File: src/rtl/keypad_scanner.sv
// 4x4 keypad matrix scanner: row drive, debounce, latched key code and a status/data read port.
// Define KEYPAD_AUTOREPEAT_EN to re-latch a continuously held key every REPEAT_TICKS scan ticks.
module keypad_scanner #(
   parameter int SCAN_DIV     = 50000,
   parameter int DEBOUNCE_CNT = 4,
   parameter int REPEAT_TICKS = 64
) (
   input  logic       clk,
   input  logic       rst_n,
   output logic [3:0] rowwrite,
   input  logic [3:0] colread,
   input  logic       ack,
   input  logic       statusordata,
   output logic [3:0] keyout
);

   localparam int PRE_W = $clog2(SCAN_DIV);
   localparam int DEB_W = $clog2(DEBOUNCE_CNT + 1);
   localparam logic [PRE_W-1:0] PRE_LAST = PRE_W'(SCAN_DIV - 1);
   localparam logic [DEB_W-1:0] DEB_LAST = DEB_W'(DEBOUNCE_CNT);

   localparam logic [1:0] ST_SCAN     = 2'd0;
   localparam logic [1:0] ST_DEBOUNCE = 2'd1;
   localparam logic [1:0] ST_HOLD     = 2'd2;

   if (SCAN_DIV < 2 || DEBOUNCE_CNT < 2 || REPEAT_TICKS < 1) begin : g_param_check
      $error("keypad_scanner: parameter below its minimum");
   end

   logic [PRE_W-1:0] pre_cnt;
   logic [PRE_W-1:0] pre_nxt;
   logic             tick;

   logic [1:0]       state;
   logic [1:0]       state_nxt;
   logic [3:0]       row_nxt;
   logic [3:0]       row_rot;
   logic [3:0]       pattern;
   logic [3:0]       pat_nxt;
   logic [DEB_W-1:0] deb_cnt;
   logic [DEB_W-1:0] deb_nxt;
   logic [DEB_W-1:0] deb_inc;
   logic [DEB_W-1:0] rel_cnt;
   logic [DEB_W-1:0] rel_nxt;
   logic [DEB_W-1:0] rel_inc;

   logic [1:0]       row_idx;
   logic [1:0]       col_idx;
   logic [3:0]       new_code;
   logic             scan_latch;
   logic             latch_any;

   logic             ack_q;
   logic             ack_rise;
   logic [3:0]       key_code;
   logic             valid;
   logic             overrun;

   // Free-running prescaler; the FSM only moves on the tick cycle.
   always_comb begin
      tick    = (pre_cnt == PRE_LAST);
      pre_nxt = tick ? '0 : pre_cnt + 1'b1;
   end

   always_comb begin
      row_idx = 2'd0;
      case (rowwrite)
         4'b1101: row_idx = 2'd1;
         4'b1011: row_idx = 2'd2;
         4'b0111: row_idx = 2'd3;
         default: row_idx = 2'd0;
      endcase
      col_idx = 2'd0;
      if (!colread[0])      col_idx = 2'd0;
      else if (!colread[1]) col_idx = 2'd1;
      else if (!colread[2]) col_idx = 2'd2;
      else if (!colread[3]) col_idx = 2'd3;
      new_code = {row_idx, col_idx};
      row_rot  = {rowwrite[2:0], rowwrite[3]};
   end

   always_comb begin
      state_nxt  = state;
      row_nxt    = rowwrite;
      pat_nxt    = pattern;
      deb_nxt    = deb_cnt;
      rel_nxt    = rel_cnt;
      scan_latch = 1'b0;
      deb_inc    = deb_cnt + 1'b1;
      rel_inc    = rel_cnt + 1'b1;
      if (tick) begin
         case (state)
            ST_SCAN: begin
               if (colread == 4'hF) begin
                  row_nxt = row_rot;
               end else begin
                  pat_nxt   = colread;
                  deb_nxt   = DEB_W'(1);
                  state_nxt = ST_DEBOUNCE;
               end
            end
            ST_DEBOUNCE: begin
               if (colread == pattern) begin
                  deb_nxt = deb_inc;
                  if (deb_inc == DEB_LAST) begin
                     scan_latch = 1'b1;
                     rel_nxt    = '0;
                     state_nxt  = ST_HOLD;
                  end
               end else begin
                  row_nxt   = row_rot;
                  state_nxt = ST_SCAN;
               end
            end
            ST_HOLD: begin
               // A full debounced release is required before the next press can be seen.
               if (colread == 4'hF) begin
                  rel_nxt = rel_inc;
                  if (rel_inc == DEB_LAST) begin
                     rel_nxt   = '0;
                     row_nxt   = row_rot;
                     state_nxt = ST_SCAN;
                  end
               end else begin
                  rel_nxt = '0;
               end
            end
            default: begin
               row_nxt   = 4'b1110;
               state_nxt = ST_SCAN;
            end
         endcase
      end
   end

`ifdef KEYPAD_AUTOREPEAT_EN
   localparam int REP_W = $clog2(REPEAT_TICKS + 1);
   localparam logic [REP_W-1:0] REP_LAST = REP_W'(REPEAT_TICKS);

   logic [REP_W-1:0] rep_cnt;
   logic [REP_W-1:0] rep_nxt;
   logic [REP_W-1:0] rep_inc;
   logic             rep_latch;

   always_comb begin
      rep_inc   = rep_cnt + 1'b1;
      rep_nxt   = '0;
      rep_latch = 1'b0;
      if (state == ST_HOLD) begin
         rep_nxt = rep_cnt;
         if (tick) begin
            if (colread == pattern) begin
               if (rep_inc == REP_LAST) begin
                  rep_latch = 1'b1;
                  rep_nxt   = '0;
               end else begin
                  rep_nxt = rep_inc;
               end
            end else begin
               rep_nxt = '0;
            end
         end
      end
   end

   always_ff @(posedge clk or negedge rst_n) begin
      if (!rst_n) rep_cnt <= '0;
      else        rep_cnt <= rep_nxt;
   end

   assign latch_any = scan_latch | rep_latch;
`else
   assign latch_any = scan_latch;
`endif

   // Read handshake: ack is a level held high by the top-level decode for the
   // whole data read; only its rising edge consumes the pending key, so a long
   // or repeated read returns the same key_code with valid already cleared.
   assign ack_rise = ack & ~ack_q;

   always_ff @(posedge clk or negedge rst_n) begin
      if (!rst_n) begin
         pre_cnt  <= '0;
         state    <= ST_SCAN;
         rowwrite <= 4'b1110;
         pattern  <= 4'hF;
         deb_cnt  <= '0;
         rel_cnt  <= '0;
         ack_q    <= 1'b0;
         key_code <= 4'h0;
         valid    <= 1'b0;
         overrun  <= 1'b0;
      end else begin
         pre_cnt  <= pre_nxt;
         state    <= state_nxt;
         rowwrite <= row_nxt;
         pattern  <= pat_nxt;
         deb_cnt  <= deb_nxt;
         rel_cnt  <= rel_nxt;
         ack_q    <= ack;
         // A latch beats a same-cycle ack: the old key counts as consumed.
         if (latch_any) begin
            key_code <= new_code;
            valid    <= 1'b1;
            overrun  <= ~ack_rise & (valid | overrun);
         end else if (ack_rise) begin
            valid    <= 1'b0;
            overrun  <= 1'b0;
         end
      end
   end

   assign keyout = statusordata ? {2'b00, overrun, valid} : key_code;

endmodule

File: config.mk
export PLATFORM = ihp-sg13g2
export DESIGN_NAME = keypad_scanner
export DESIGN_NICKNAME = d
export VERILOG_FILES = /design/src/rtl/keypad_scanner.sv
export SDC_FILE = /design/constraint.sdc
export NUM_CORES = 1
export LEC_CHECK = 0
export ABC_AREA = 0
export BUFFER_PORTS_ARGS = -buffer_cell sg13g2_buf_2
export CORE_UTILIZATION = 60
export DETAILED_ROUTE_END_ITERATION = 6
export GPL_ROUTABILITY_DRIVEN = 1
export HOLD_SLACK_MARGIN = 0.12
export PLACE_DENSITY = 0.9
export RECOVER_POWER = 25
export REMOVE_ABC_BUFFERS = 1
export SLEW_MARGIN = 25
export SYNTH_ARGS = -nofsm -noshare
export SYNTH_HDL_FRONTEND = slang
export SYNTH_SLANG_ARGS = --single-unit
export TNS_END_PERCENT = 50
File: constraint.sdc
create_clock -name clk -period 2.2 [get_ports clk]
set_input_delay 0 -clock clk [delete_from_list [all_inputs] [get_ports clk]]
set_output_delay 0 -clock clk [all_outputs]
set_load 0.03 [all_outputs]
==> results of run 1 <==
worst max-delay path, stage by stage (launching register included):
cell,delay (ps)
sg13g2_dfrbpq_1,220
sg13g2_nand3_1,160
sg13g2_nor2_2,150
sg13g2_nand4_1,320
sg13g2_nor4_2,390
sg13g2_mux2_1,240
worst max-delay path by stage:
stage	startpoint	to	cells after the start
after CTS	pre_cnt[0]	key_code[0]	5
final	pre_cnt[1]	key_code[0]	5
after global routing	pre_cnt[0]	key_code[0]	5
after detailed placement	pre_cnt[0]	key_code[0]	5
after floorplan	pre_cnt[13]	key_code[2]	5
after global placement	pre_cnt[13]	key_code[2]	5
routing by layer:
metal   wire length [um]  vias up  part of all wire [%]
Metal1                 -      751                     -
Metal2              2794      635                    55
Metal3              2072       46                    40
Metal4               254        0                   5.0
Metal5                 0        -                     0
cell families after synthesis:
kind of cell / after synthesis / share of synthesized area (%)
compound gates: 23 / 6.530
flops: 39 / 54.17
mux: 14 / 7.202
simple gates: 74 / 20.11
xor+xnor: 21 / 8.642
buf+inv: 21 / 3.344
cells in the mapped netlist:
cell / instances
sg13g2_a21o_1: 3
sg13g2_nor2b_1: 4
sg13g2_nand3b_1: 2
sg13g2_a221oi_1: 1
sg13g2_nand2b_1: 1
sg13g2_a21oi_1: 7
sg13g2_and3_1: 3
sg13g2_nor3_1: 5
sg13g2_nand2_2: 1
sg13g2_o21ai_1: 9
sg13g2_dfrbpq_1: 39
sg13g2_a22oi_1: 3
sg13g2_nor2_1: 13
sg13g2_nand2_1: 14
sg13g2_inv_1: 19
sg13g2_nor4_1: 3
sg13g2_and2_1: 7
sg13g2_xnor2_1: 14
sg13g2_nand3_1: 6
sg13g2_and4_1: 1
sg13g2_or2_1: 3
sg13g2_or2_2: 1
sg13g2_or3_2: 1
sg13g2_nand4_1: 5
sg13g2_xor2_1: 7
sg13g2_buf_1: 2
sg13g2_mux2_1: 14
sg13g2_nor4_2: 3
sg13g2_nor2_2: 1
sequential cells by signal, indices dropped and copies added (netlist names):
register,count
pre_cnt,16
key_code,4
pattern,4
rowwrite,4
deb_cnt,3
rel_cnt,3
state,2
ack_q,1
overrun,1
valid,1
stage by stage:
step                      power, mW  area [um^2]  hold WS, ps
final                         1.274         3921        226.7
after global routing          1.313         3921        239.7
after CTS                     1.282         3926        229.7
after detailed placement     0.9761         3692        112.5
after global placement       0.9753         3692        106.6
after floorplan              0.9577         3513        32.23
what timing repair did:
item,in CTS,in global routing
hold buffers,6,0
endpoints found under the hold margin,12,0
setup endpoints to repair,0,0
final cells by class:
cell class	count	area, um^2
Sequential cell	39	1911
Multi-Input combinational cell	132	1499
Clock inverter	1	5.443
Clock buffer	9	130.6
Fill cell	251	1560
Timing Repair Buffer	27	272.2
Inverter	19	103.4
power by group:
| group | internal [mW] | switching, mW | total, mW |
|---|---|---|---|
| registers | 0.937 | 0.000463 | 0.938 |
| clock network | 0.151 | 0.152 | 0.303 |
| logic | 0.0147 | 0.0189 | 0.0336 |
| total | 1.10 | 0.171 | 1.27 |
==> impl_metrics.csv, run 1 <==
group,metric,value,unit
status,outcome,"finished, final reports clean",
detailed_routing,drt-pass1-iter-count,4,
logic_synthesis,postSynthRegisterBits,39,
logic_synthesis,synth_largest_area_cell,"sg13g2_dfrbpq_1",
detailed_routing,postRouteAntennaNets,0,
setup_path,timing.reg2reg.setup_slack,610,ps
detailed_routing,detail_route.wl_per_cell,22.56,um
worst_hold_path,min_to,"keyout[3]",
sta,setup_total_negative_slack,0,ps
sta,grt_setup_unrepaired,"no",
place,globalplace.congestion,0.4460,
die,initial_utilization,64.35,%
final_layout,number_of_antenna_repair_diodes,0,
logic_synthesis,synth.cell_area,0.003527,mm^2
detailed_routing,detail_route.iter0.violations,83,
grt,grt_pass1_vias,1456,
die,die_area,0.01247,mm^2
power_and_ir_drop,worst_ir_drop_vdd,1600,uV
logic_synthesis,syn_area_per_cell,18.37,um^2
power_and_ir_drop,power_density,325.0,mW/mm^2
setup_path,timing.setup.critical_path_class,"register to register",
sta,period_minus_slack,1592,ps
grt,busiest_layer,"Metal2",
logic_synthesis,synth_cells,192,
sta,clock_skew,4.521,ps
sta,final_max_slew_viol_count,0,
setup_path,worst_setup_path_start_kind,"register",
cts,cts_resized,0,
setup_path,crit_required,2310,ps
final_layout,finalNonFillerCells,227,
die,io_pins,16,
logic_synthesis,yosysUniqueCellTypes,29,
sta,fmaxAchievable,628.1,MHz
cts,cts_max_path_buffers,2,
cts,cts_tree,"done",
cts,cts_htree_levels,3,
worst_hold_path,hold_path_class,"primary input to primary output",
sta,drv_fanout,0,
setup_path,worst-r2r-cell-count,5,
grt,grt_start_max_net_pins,9,
final_layout,layout-drive-gt1-share,12.33,%
detailed_routing,detail_route.vias_per_cell,6.308,
sta,report.final.setup_viol,0,
final_layout,fin_util,71.53,%
setup_path,crit-reg2reg-launch,"pre_cnt[1]",
worst_hold_path,min_from,"statusordata",
grt,metal2_grt_util,16.45,%
final_layout,mostFrequentLayoutCells,"39 x sg13g2_dfrbpq_1, 20 x sg13g2_inv_1, 14 x sg13g2_mux2_1, 14 x sg13g2_nand2_1, 14 x sg13g2_xnor2_1",
die,die-height,111.7,um
grt,antenna_found_initial,0,
grt,globalRoute.totalOverflow,0,
die,core_area,0.005481,mm^2
grt,grt_use_metal3,9.342,%
logic_synthesis,yosysWarnings,1,
grt,globalRouteTotalUtil,6.237,%
setup_path,crit_fanout,7,
die,tapCellCount,0,
sta,layout_setup_ws,607.8,ps
worst_hold_path,min_delay_path_depth,3,
die,placementRows,19,
cts,insertion_delay,220,ps
setup_path,critical_path.reg2reg.endpoint,"key_code[0]",
detailed_routing,drc,0,
detailed_routing,postRouteWirelength,5120,um
die,die_x,111.7,um
logic_synthesis,netlist_top_cells_area,"sg13g2_dfrbpq_1 54%, sg13g2_mux2_1 7.2%, sg13g2_xnor2_1 5.8%",
cts,tritoncts.num_buffers,9,
place,detailedPlacementHpwl,3854,um
logic_synthesis,synth_top_area_share,54.17,%
place,pre_cts_ws,599.6,ps
sta,final_hold_violation_count,0,
final_layout,area_growth_syn_to_layout,11.16,%
sta,timing_worst_slew_pin_value,431.5,ps
cts,cts_sinks,39,
detailed_routing,dr_total_vias,1432,
grt,global_route_wire_length_before_repair,8575,um
job,max_cap_violation_count,0,
sta,final_min_period_over_clock_period,72.37,%
grt,grtUsagemetal4,0.03854,%
setup_path,critPathCaptureType,"register",
sta,rel_slew_slack,82.79,%
final_layout,final_net_count,236,
power_and_ir_drop,power.static_leakage,116.7,nW
cts,post-cts-setup-buffers,0,
cts,clkSlewWorstSetupHoldPaths,40,ps
logic_synthesis,synth.yosys.seq_area_share,54.17,%
final_layout,mostFrequentLayoutCell,"sg13g2_dfrbpq_1",
cts,cell_at_the_root_of_the_clock_tree,"sg13g2_buf_4",
setup_path,timing.critical_path.arrival,1700,ps
place,numPortBuffers,15,
place,placed_instance_count,211,
Note: power is estimated with default switching activity, not from simulation.
==> run 2: changes to the inputs <==
--- a/config.mk
+++ b/config.mk
@@ -7,11 +7,11 @@
 export LEC_CHECK = 0
 export ABC_AREA = 0
 export BUFFER_PORTS_ARGS = -buffer_cell sg13g2_buf_2
-export CORE_UTILIZATION = 60
+export CORE_UTILIZATION = 53
 export DETAILED_ROUTE_END_ITERATION = 6
 export GPL_ROUTABILITY_DRIVEN = 1
 export HOLD_SLACK_MARGIN = 0.12
-export PLACE_DENSITY = 0.9
+export PLACE_DENSITY = 0.84
 export RECOVER_POWER = 25
 export REMOVE_ABC_BUFFERS = 1
 export SLEW_MARGIN = 25
==> constraint.sdc (replaced) <==
create_clock -name clk -period 1.35 [get_ports clk]
set_input_delay 0 -clock clk [delete_from_list [all_inputs] [get_ports clk]]
set_output_delay 0 -clock clk [all_outputs]
set_load 0.03 [all_outputs]
==> run 2 against run 1 <==
Global-route usage shrank 0.51 points. Power grew 63%. Clock skew shrank 0.90 ps. Sequential share of layout area shrank 1.1 points. Critical endpoint is now key_code[3]. Sequential power grew 63%. Clock power grew 61%. Via count shrank 3.0%. Critical path type is now primary input to register. Non-clock buffer count grew 11. Flip-flop and latch count is the same. Wire length shrank 1.9%. Final area grew 2.5%. Count of clock-buffer cells in the layout is the same.
==> impl_metrics.csv, run 2 (same netlist as run 1, synthesis figures left out) <==
group,metric,value,unit
cts,cts_sinks,39,
setup_path,worst_setup_path_start_kind,"primary input",
sta,fmaxAchievable,795.7,MHz
sta,drv_fanout,0,
setup_path,timing.reg2reg.setup_slack,100,ps
final_layout,layout-drive-gt1-share,13.45,%
job,max_cap_violation_count,0,
detailed_routing,drc,0,
setup_path,startpoint,"colread[3]",
cts,cell_at_the_root_of_the_clock_tree,"sg13g2_buf_4",
grt,antenna_found_initial,0,
die,initial_utilization,54.78,%
status,outcome,"finished, final reports clean",
setup_path,timing.critical_path.arrival,1370,ps
final_layout,number_of_flip_flops_under_the_largest_register_name,16,
final_layout,finalNonFillerCells,238,
setup_path,crit-reg2reg-launch,"pre_cnt[4]",
worst_hold_path,min_from,"statusordata",
sta,final_hold_violation_count,0,
sta,clock_skew,3.617,ps
final_layout,final_net_count,247,
setup_path,crit_fanout,7,
die,placementRows,21,
detailed_routing,metal2_wirelength,2893,um
power_and_ir_drop,worst_ir_drop_vdd,3039,uV
sta,setup_total_negative_slack,0,ps
worst_hold_path,min_delay_path_depth,3,
cts,clkSlewWorstSetupHoldPaths,40,ps
grt,globalRouteTotalUtil,5.724,%
sta,report.final.setup_viol,0,
final_layout,mostFrequentLayoutCells,"38 x sg13g2_dfrbpq_1, 20 x sg13g2_inv_1, 17 x sg13g2_buf_1",
setup_path,critPathCaptureType,"register",
detailed_routing,detail_route.vias_per_cell,5.836,
place,detailedPlacementHpwl,3827,um
power_and_ir_drop,power.total,2.073,mW
sta,timing_worst_slew_pin_value,259.3,ps
grt,grtUsagemetal4,0,%
grt,grt_use_metal3,8.316,%
cts,cts_htree_levels,3,
place,placed_instance_count,221,
final_layout,area_growth_syn_to_layout,13.94,%
worst_hold_path,hold_path_class,"primary input to primary output",
die,die_area,0.01359,mm^2
grt,metal2_grt_util,15.57,%
grt,globalRoute.totalOverflow,0,
final_layout,fin_util,62.41,%
place,numPortBuffers,15,
power_and_ir_drop,power_density,515.8,mW/mm^2
cts,insertion_delay,230,ps
die,io_pins,16,
setup_path,worst-r2r-cell-count,7,
sta,final_max_slew_viol_count,0,
detailed_routing,postRouteAntennaNets,0,
detailed_routing,dr_total_vias,1389,
die,die_x,116.6,um
sta,grt_setup_unrepaired,"yes",
die,die-height,116.6,um
setup_path,crit_required,1460,ps
sta,period_minus_slack,1257,ps
grt,busiest_layer,"Metal2",
detailed_routing,detail_route.wl_per_cell,21.10,um
grt,global_route_wire_length_before_repair,8582,um
detailed_routing,wl_metal4,56,um
worst_hold_path,min_to,"keyout[3]",
die,core_area,0.006439,mm^2
detailed_routing,wl_metal3,2072,um
final_layout,mostFrequentLayoutCell,"sg13g2_dfrbpq_1",
cts,cts_tree,"done",
sta,rel_slew_slack,89.66,%
setup_path,timing.setup.critical_path_class,"primary input to register",
sta,worst_hold_slack,225.7,ps
place,globalplace.congestion,0.4510,
final_layout,top_register,"pre_cnt",
final_layout,number_of_antenna_repair_diodes,0,
detailed_routing,drt-pass1-iter-count,6,
detailed_routing,detail_route.iter0.violations,65,
detailed_routing,postRouteWirelength,5022,um
grt,grt_start_max_net_pins,9,
sta,final_min_period_over_clock_period,93.09,%
cts,cts_max_path_buffers,2,
power_and_ir_drop,power.static_leakage,173.6,nW
die,tapCellCount,0,
cts,tritoncts.num_buffers,9,
setup_path,critical_path.reg2reg.endpoint,"rowwrite[0]",
grt,grt_pass1_vias,1429,
## run 2: final cells by class
class | instances | area (um^2)
clock buffer | 9 | 130.6
clock inverter | 1 | 5.443
fill | 323 | 2420
inverter | 19 | 103.4
multi-input combinational | 132 | 1499
sequential | 39 | 1912
timing repair buffer | 38 | 368.3
## run 2: layer usage
| layer | part of all wire (%) | up-vias |
|---|---|---|
| Metal4 | 1.1 | 0 |
| Metal1 | - | 773 |
| Metal2 | 58 | 602 |
| Metal3 | 41 | 14 |
| Metal5 | 0 | - |
## run 2: how the worst max path moves through the flow
stage,end,slack [ps],depth (start not counted)
CTS,pattern[0],60,6
detailed placement,pattern[1],80,6
floorplan,key_code[2],-50,5
global route,key_code[0],-10,6
global placement,pattern[2],90,6
finish,key_code[3],90,8
## run 2: power breakdown
| part | switching, mW | internal [mW] | total, mW |
|---|---|---|---|
| Sequential | 0.000815 | 1.53 | 1.53 |
| Combinational | 0.0320 | 0.0253 | 0.0573 |
| Clock | 0.241 | 0.246 | 0.487 |
## run 2: stage by stage
stage | worst slack (ps) | cell area (um^2)
global placement | 88.73 | 3767
floorplan | -49.40 | 3513
finish | 93.25 | 4019
global route | -12.93 | 4019
detailed placement | 76.23 | 3767
CTS | 57.16 | 4001
## run 2: what timing repair did
action,CTS,global route
setup endpoints to repair,0,12
setup buffers,0,1
hold buffers,6,0
hold endpoints to repair,12,0
gates resized for setup,0,4
## run 2: worst max-delay path: stages
cell	delay, ps
sg13g2_dlygate4sd3_1	360
sg13g2_buf_2	90
sg13g2_xnor2_1	90
sg13g2_nor3_1	180
sg13g2_nand3_1	200
sg13g2_nor4_2	130
sg13g2_buf_4	150
sg13g2_mux2_1	160
==> run 3: changes to the inputs <==
--- a/config.mk
+++ b/config.mk
@@ -8,12 +8,12 @@
 export ABC_AREA = 0
 export BUFFER_PORTS_ARGS = -buffer_cell sg13g2_buf_2
 export CORE_UTILIZATION = 53
+export CTS_BUF_LIST = sg13g2_buf_16
 export DETAILED_ROUTE_END_ITERATION = 6
 export GPL_ROUTABILITY_DRIVEN = 1
 export HOLD_SLACK_MARGIN = 0.12
 export PLACE_DENSITY = 0.84
 export RECOVER_POWER = 25
-export REMOVE_ABC_BUFFERS = 1
 export SLEW_MARGIN = 25
 export SYNTH_ARGS = -nofsm -noshare
 export SYNTH_HDL_FRONTEND = slang
==> run 3 against run 2 <==
Global-route usage rose by 0.56 points. Clock power rose to 2.8 times the previous value. Critical path depth did not move. Sequential power barely moved. Non-clock buffer count rose by 5. Hold slack improved by 19 ps. Die area did not move. Register-to-register slack got worse by 30 ps. Via count rose by 8.4%. Final area rose by 8.6%. Count of clock-buffer cells in the layout did not move. Critical path type unchanged. Critical endpoint is now key_code[0]. Largest power group unchanged.
==> impl_metrics.csv, run 3 (same netlist as run 1, synthesis figures left out) <==
group,metric,value,unit
status,outcome,"finished, final reports clean",
sta,clock_skew,3.663,ps
power_and_ir_drop,worst_ir_drop_vdd,5002,uV
cts,insertion_delay,160,ps
sta,rel_slew_slack,89.25,%
cts,cts_max_path_buffers,2,
sta,final_hold_violation_count,0,
die,die_area,0.01359,mm^2
detailed_routing,routed.top_layer,"Metal4",
grt,grt_pass1_vias,1566,
cts,cts_sinks,39,
die,tapCellCount,0,
sta,report.final.setup_viol,0,
die,die-height,116.6,um
detailed_routing,drc,0,
detailed_routing,postRouteWirelength,5693,um
detailed_routing,dr_total_vias,1505,
final_layout,mostFrequentLayoutCell,"sg13g2_dfrbpq_1",
final_layout,number_of_antenna_repair_diodes,0,
cts,cts_htree_levels,3,
grt,globalRouteTotalUtil,6.286,%
setup_path,crit_chain,"dlygate4sd3_1, buf_2, xor2_1, and2_2, nand3_1, nor4_2, buf_4, mux2_1",
die,io_pins,16,
final_layout,top_register,"pre_cnt",
worst_hold_path,min_from,"statusordata",
setup_path,timing.setup.critical_path_class,"primary input to register",
detailed_routing,detail_route.iter0.violations,49,
detailed_routing,detail_route.vias_per_cell,6.069,
setup_path,timing.critical_path.depth,8,
setup_path,critPathCaptureType,"register",
setup_path,critical_path.n_buffers_inverters,3,
setup_path,timing.reg2reg.setup_slack,70,ps
final_layout,number_of_flip_flops_under_the_largest_register_name,16,
grt,grt_start_max_net_pins,9,
sta,final_min_period_over_clock_period,99.32,%
logic_synthesis,synthesis.nets,200,
setup_path,crit_required,1390,ps
detailed_routing,wl_metal3,2165,um
place,numPortBuffers,15,
grt,antenna_found_initial,0,
die,initial_utilization,54.78,%
cts,cts_tree,"done",
cts,cell_at_the_root_of_the_clock_tree,"sg13g2_buf_16",
job,max_cap_violation_count,0,
setup_path,crit-reg2reg-launch,"pre_cnt[13]",
final_layout,mostFrequentLayoutCells,"35 x sg13g2_dfrbpq_1, 28 x sg13g2_buf_1, 25 x sg13g2_inv_1",
sta,fmaxAchievable,745.8,MHz
setup_path,crit_fanout,6,
sta,period_minus_slack,1341,ps
cts,clkSlewWorstSetupHoldPaths,20,ps
worst_hold_path,min_to,"keyout[3]",
setup_path,timing.critical_path.arrival,1380,ps
setup_path,critical-path-top-delay-family,"buffers and inverters",
die,die_x,116.6,um
power_and_ir_drop,power.static_leakage,161.3,nW
power_and_ir_drop,power.total,2.966,mW
setup_path,worst_setup_path_start_kind,"primary input",
setup_path,worst-r2r-cell-count,6,
final_layout,area_growth_syn_to_layout,23.77,%
power_and_ir_drop,power_density,679.5,mW/mm^2
worst_hold_path,hold_path_class,"primary input to primary output",
die,placementRows,21,
cts,tritoncts.num_buffers,9,
worst_hold_path,min_delay_path_depth,3,
detailed_routing,wl_metal4,152,um
detailed_routing,metal2_wirelength,3375,um
sta,drv_fanout,0,
setup_path,critPathSlowestCell,"sg13g2_dlygate4sd3_1",
detailed_routing,detail_route.wl_per_cell,22.96,um
grt,globalRoute.totalOverflow,0,
sta,timing_worst_slew_pin_value,269.6,ps
setup_path,biggest_cell_delay_along_the_critical_path,340,ps
detailed_routing,postRouteAntennaNets,0,
place,globalplace.congestion,0.4418,
final_layout,layout.filler_cells,304,
final_layout,layout-drive-gt1-share,12.10,%
setup_path,critical_path.reg2reg.endpoint,"key_code[0]",
sta,worst_hold_slack,244.4,ps
final_layout,final_net_count,252,
grt,global_route_wire_length_before_repair,9360,um
detailed_routing,drt-pass1-iter-count,4,
die,core_area,0.006439,mm^2
sta,final_max_slew_viol_count,0,
place,detailedPlacementHpwl,3759,um
==> run 3: cell types whose count changed in the layout (fill, tap and decap cells not counted), sizes merged <==
cell         delta
inv             +5
buf             +4
dlygate4sd3     +1
==> run 3: worst max-delay path by stage <==
stage	from	end	slack (ps)
after floorplan	pre_cnt[5]	key_code[2]	-50
after global placement	pre_cnt[5]	key_code[2]	110
after detailed placement	pre_cnt[5]	key_code[0]	60
after CTS	pre_cnt[4]	key_code[0]	50
after global routing	colread[0]	key_code[0]	-6
final	colread[0]	key_code[0]	9
==> run 3: stage by stage <==
stage,utilization (%),instances,setup WS (ps),TNS (ps),instance area (um^2)
final,67.79,248,9.115,0,4365
after global routing,67.79,248,-5.820,-5.820,4365
after CTS,67.60,246,46.39,0,4353
after detailed placement,58.97,224,57.83,0,3798
after global placement,58.97,224,109.4,0,3798
after floorplan,-,192,-47.11,-188.3,3531
==> run 3: area by class of cell <==
class                      count  area, um^2  area share (%)
sequential                    39        1918           43.93
multi-input combinational    132        1508           34.54
clock buffer                   9       408.2           9.352
timing repair buffer          43       395.5           9.061
inverter                      19       103.4           2.369
clock inverter                 6       32.66          0.7481
==> run 3: repair_timing <==
| item | 4_1_cts | 5_1_grt |
|---|---|---|
| gates resized for setup | 0 | 6 |
| hold endpoints to repair | 11 | 0 |
| setup buffers | 0 | 2 |
| endpoints found under the setup margin | 0 | 8 |
| hold buffers | 7 | 0 |
==> run 3: per-layer routing <==
| layer | up-vias | GRT usage, % |
|---|---|---|
| Metal5 | - | 0 |
| Metal3 | 37 | 8.420 |
| Metal2 | 679 | 18.06 |
| Metal4 | 0 | 0 |
| Metal1 | 789 | - |
==> run 3: worst register-to-register path: cells and delay by family (launching register included) <==
family                 cells  stage delay [ps]
and+or+nand+nor            4              640
DFF                        1              190
muxes                      1              180
buffers and inverters      1              150
==> run 3: report_power, final <==
group | internal (mW) | switching, mW
sequential | 1.53 | 0.000687
combinational | 0.0269 | 0.0344
clock | 0.980 | 0.389
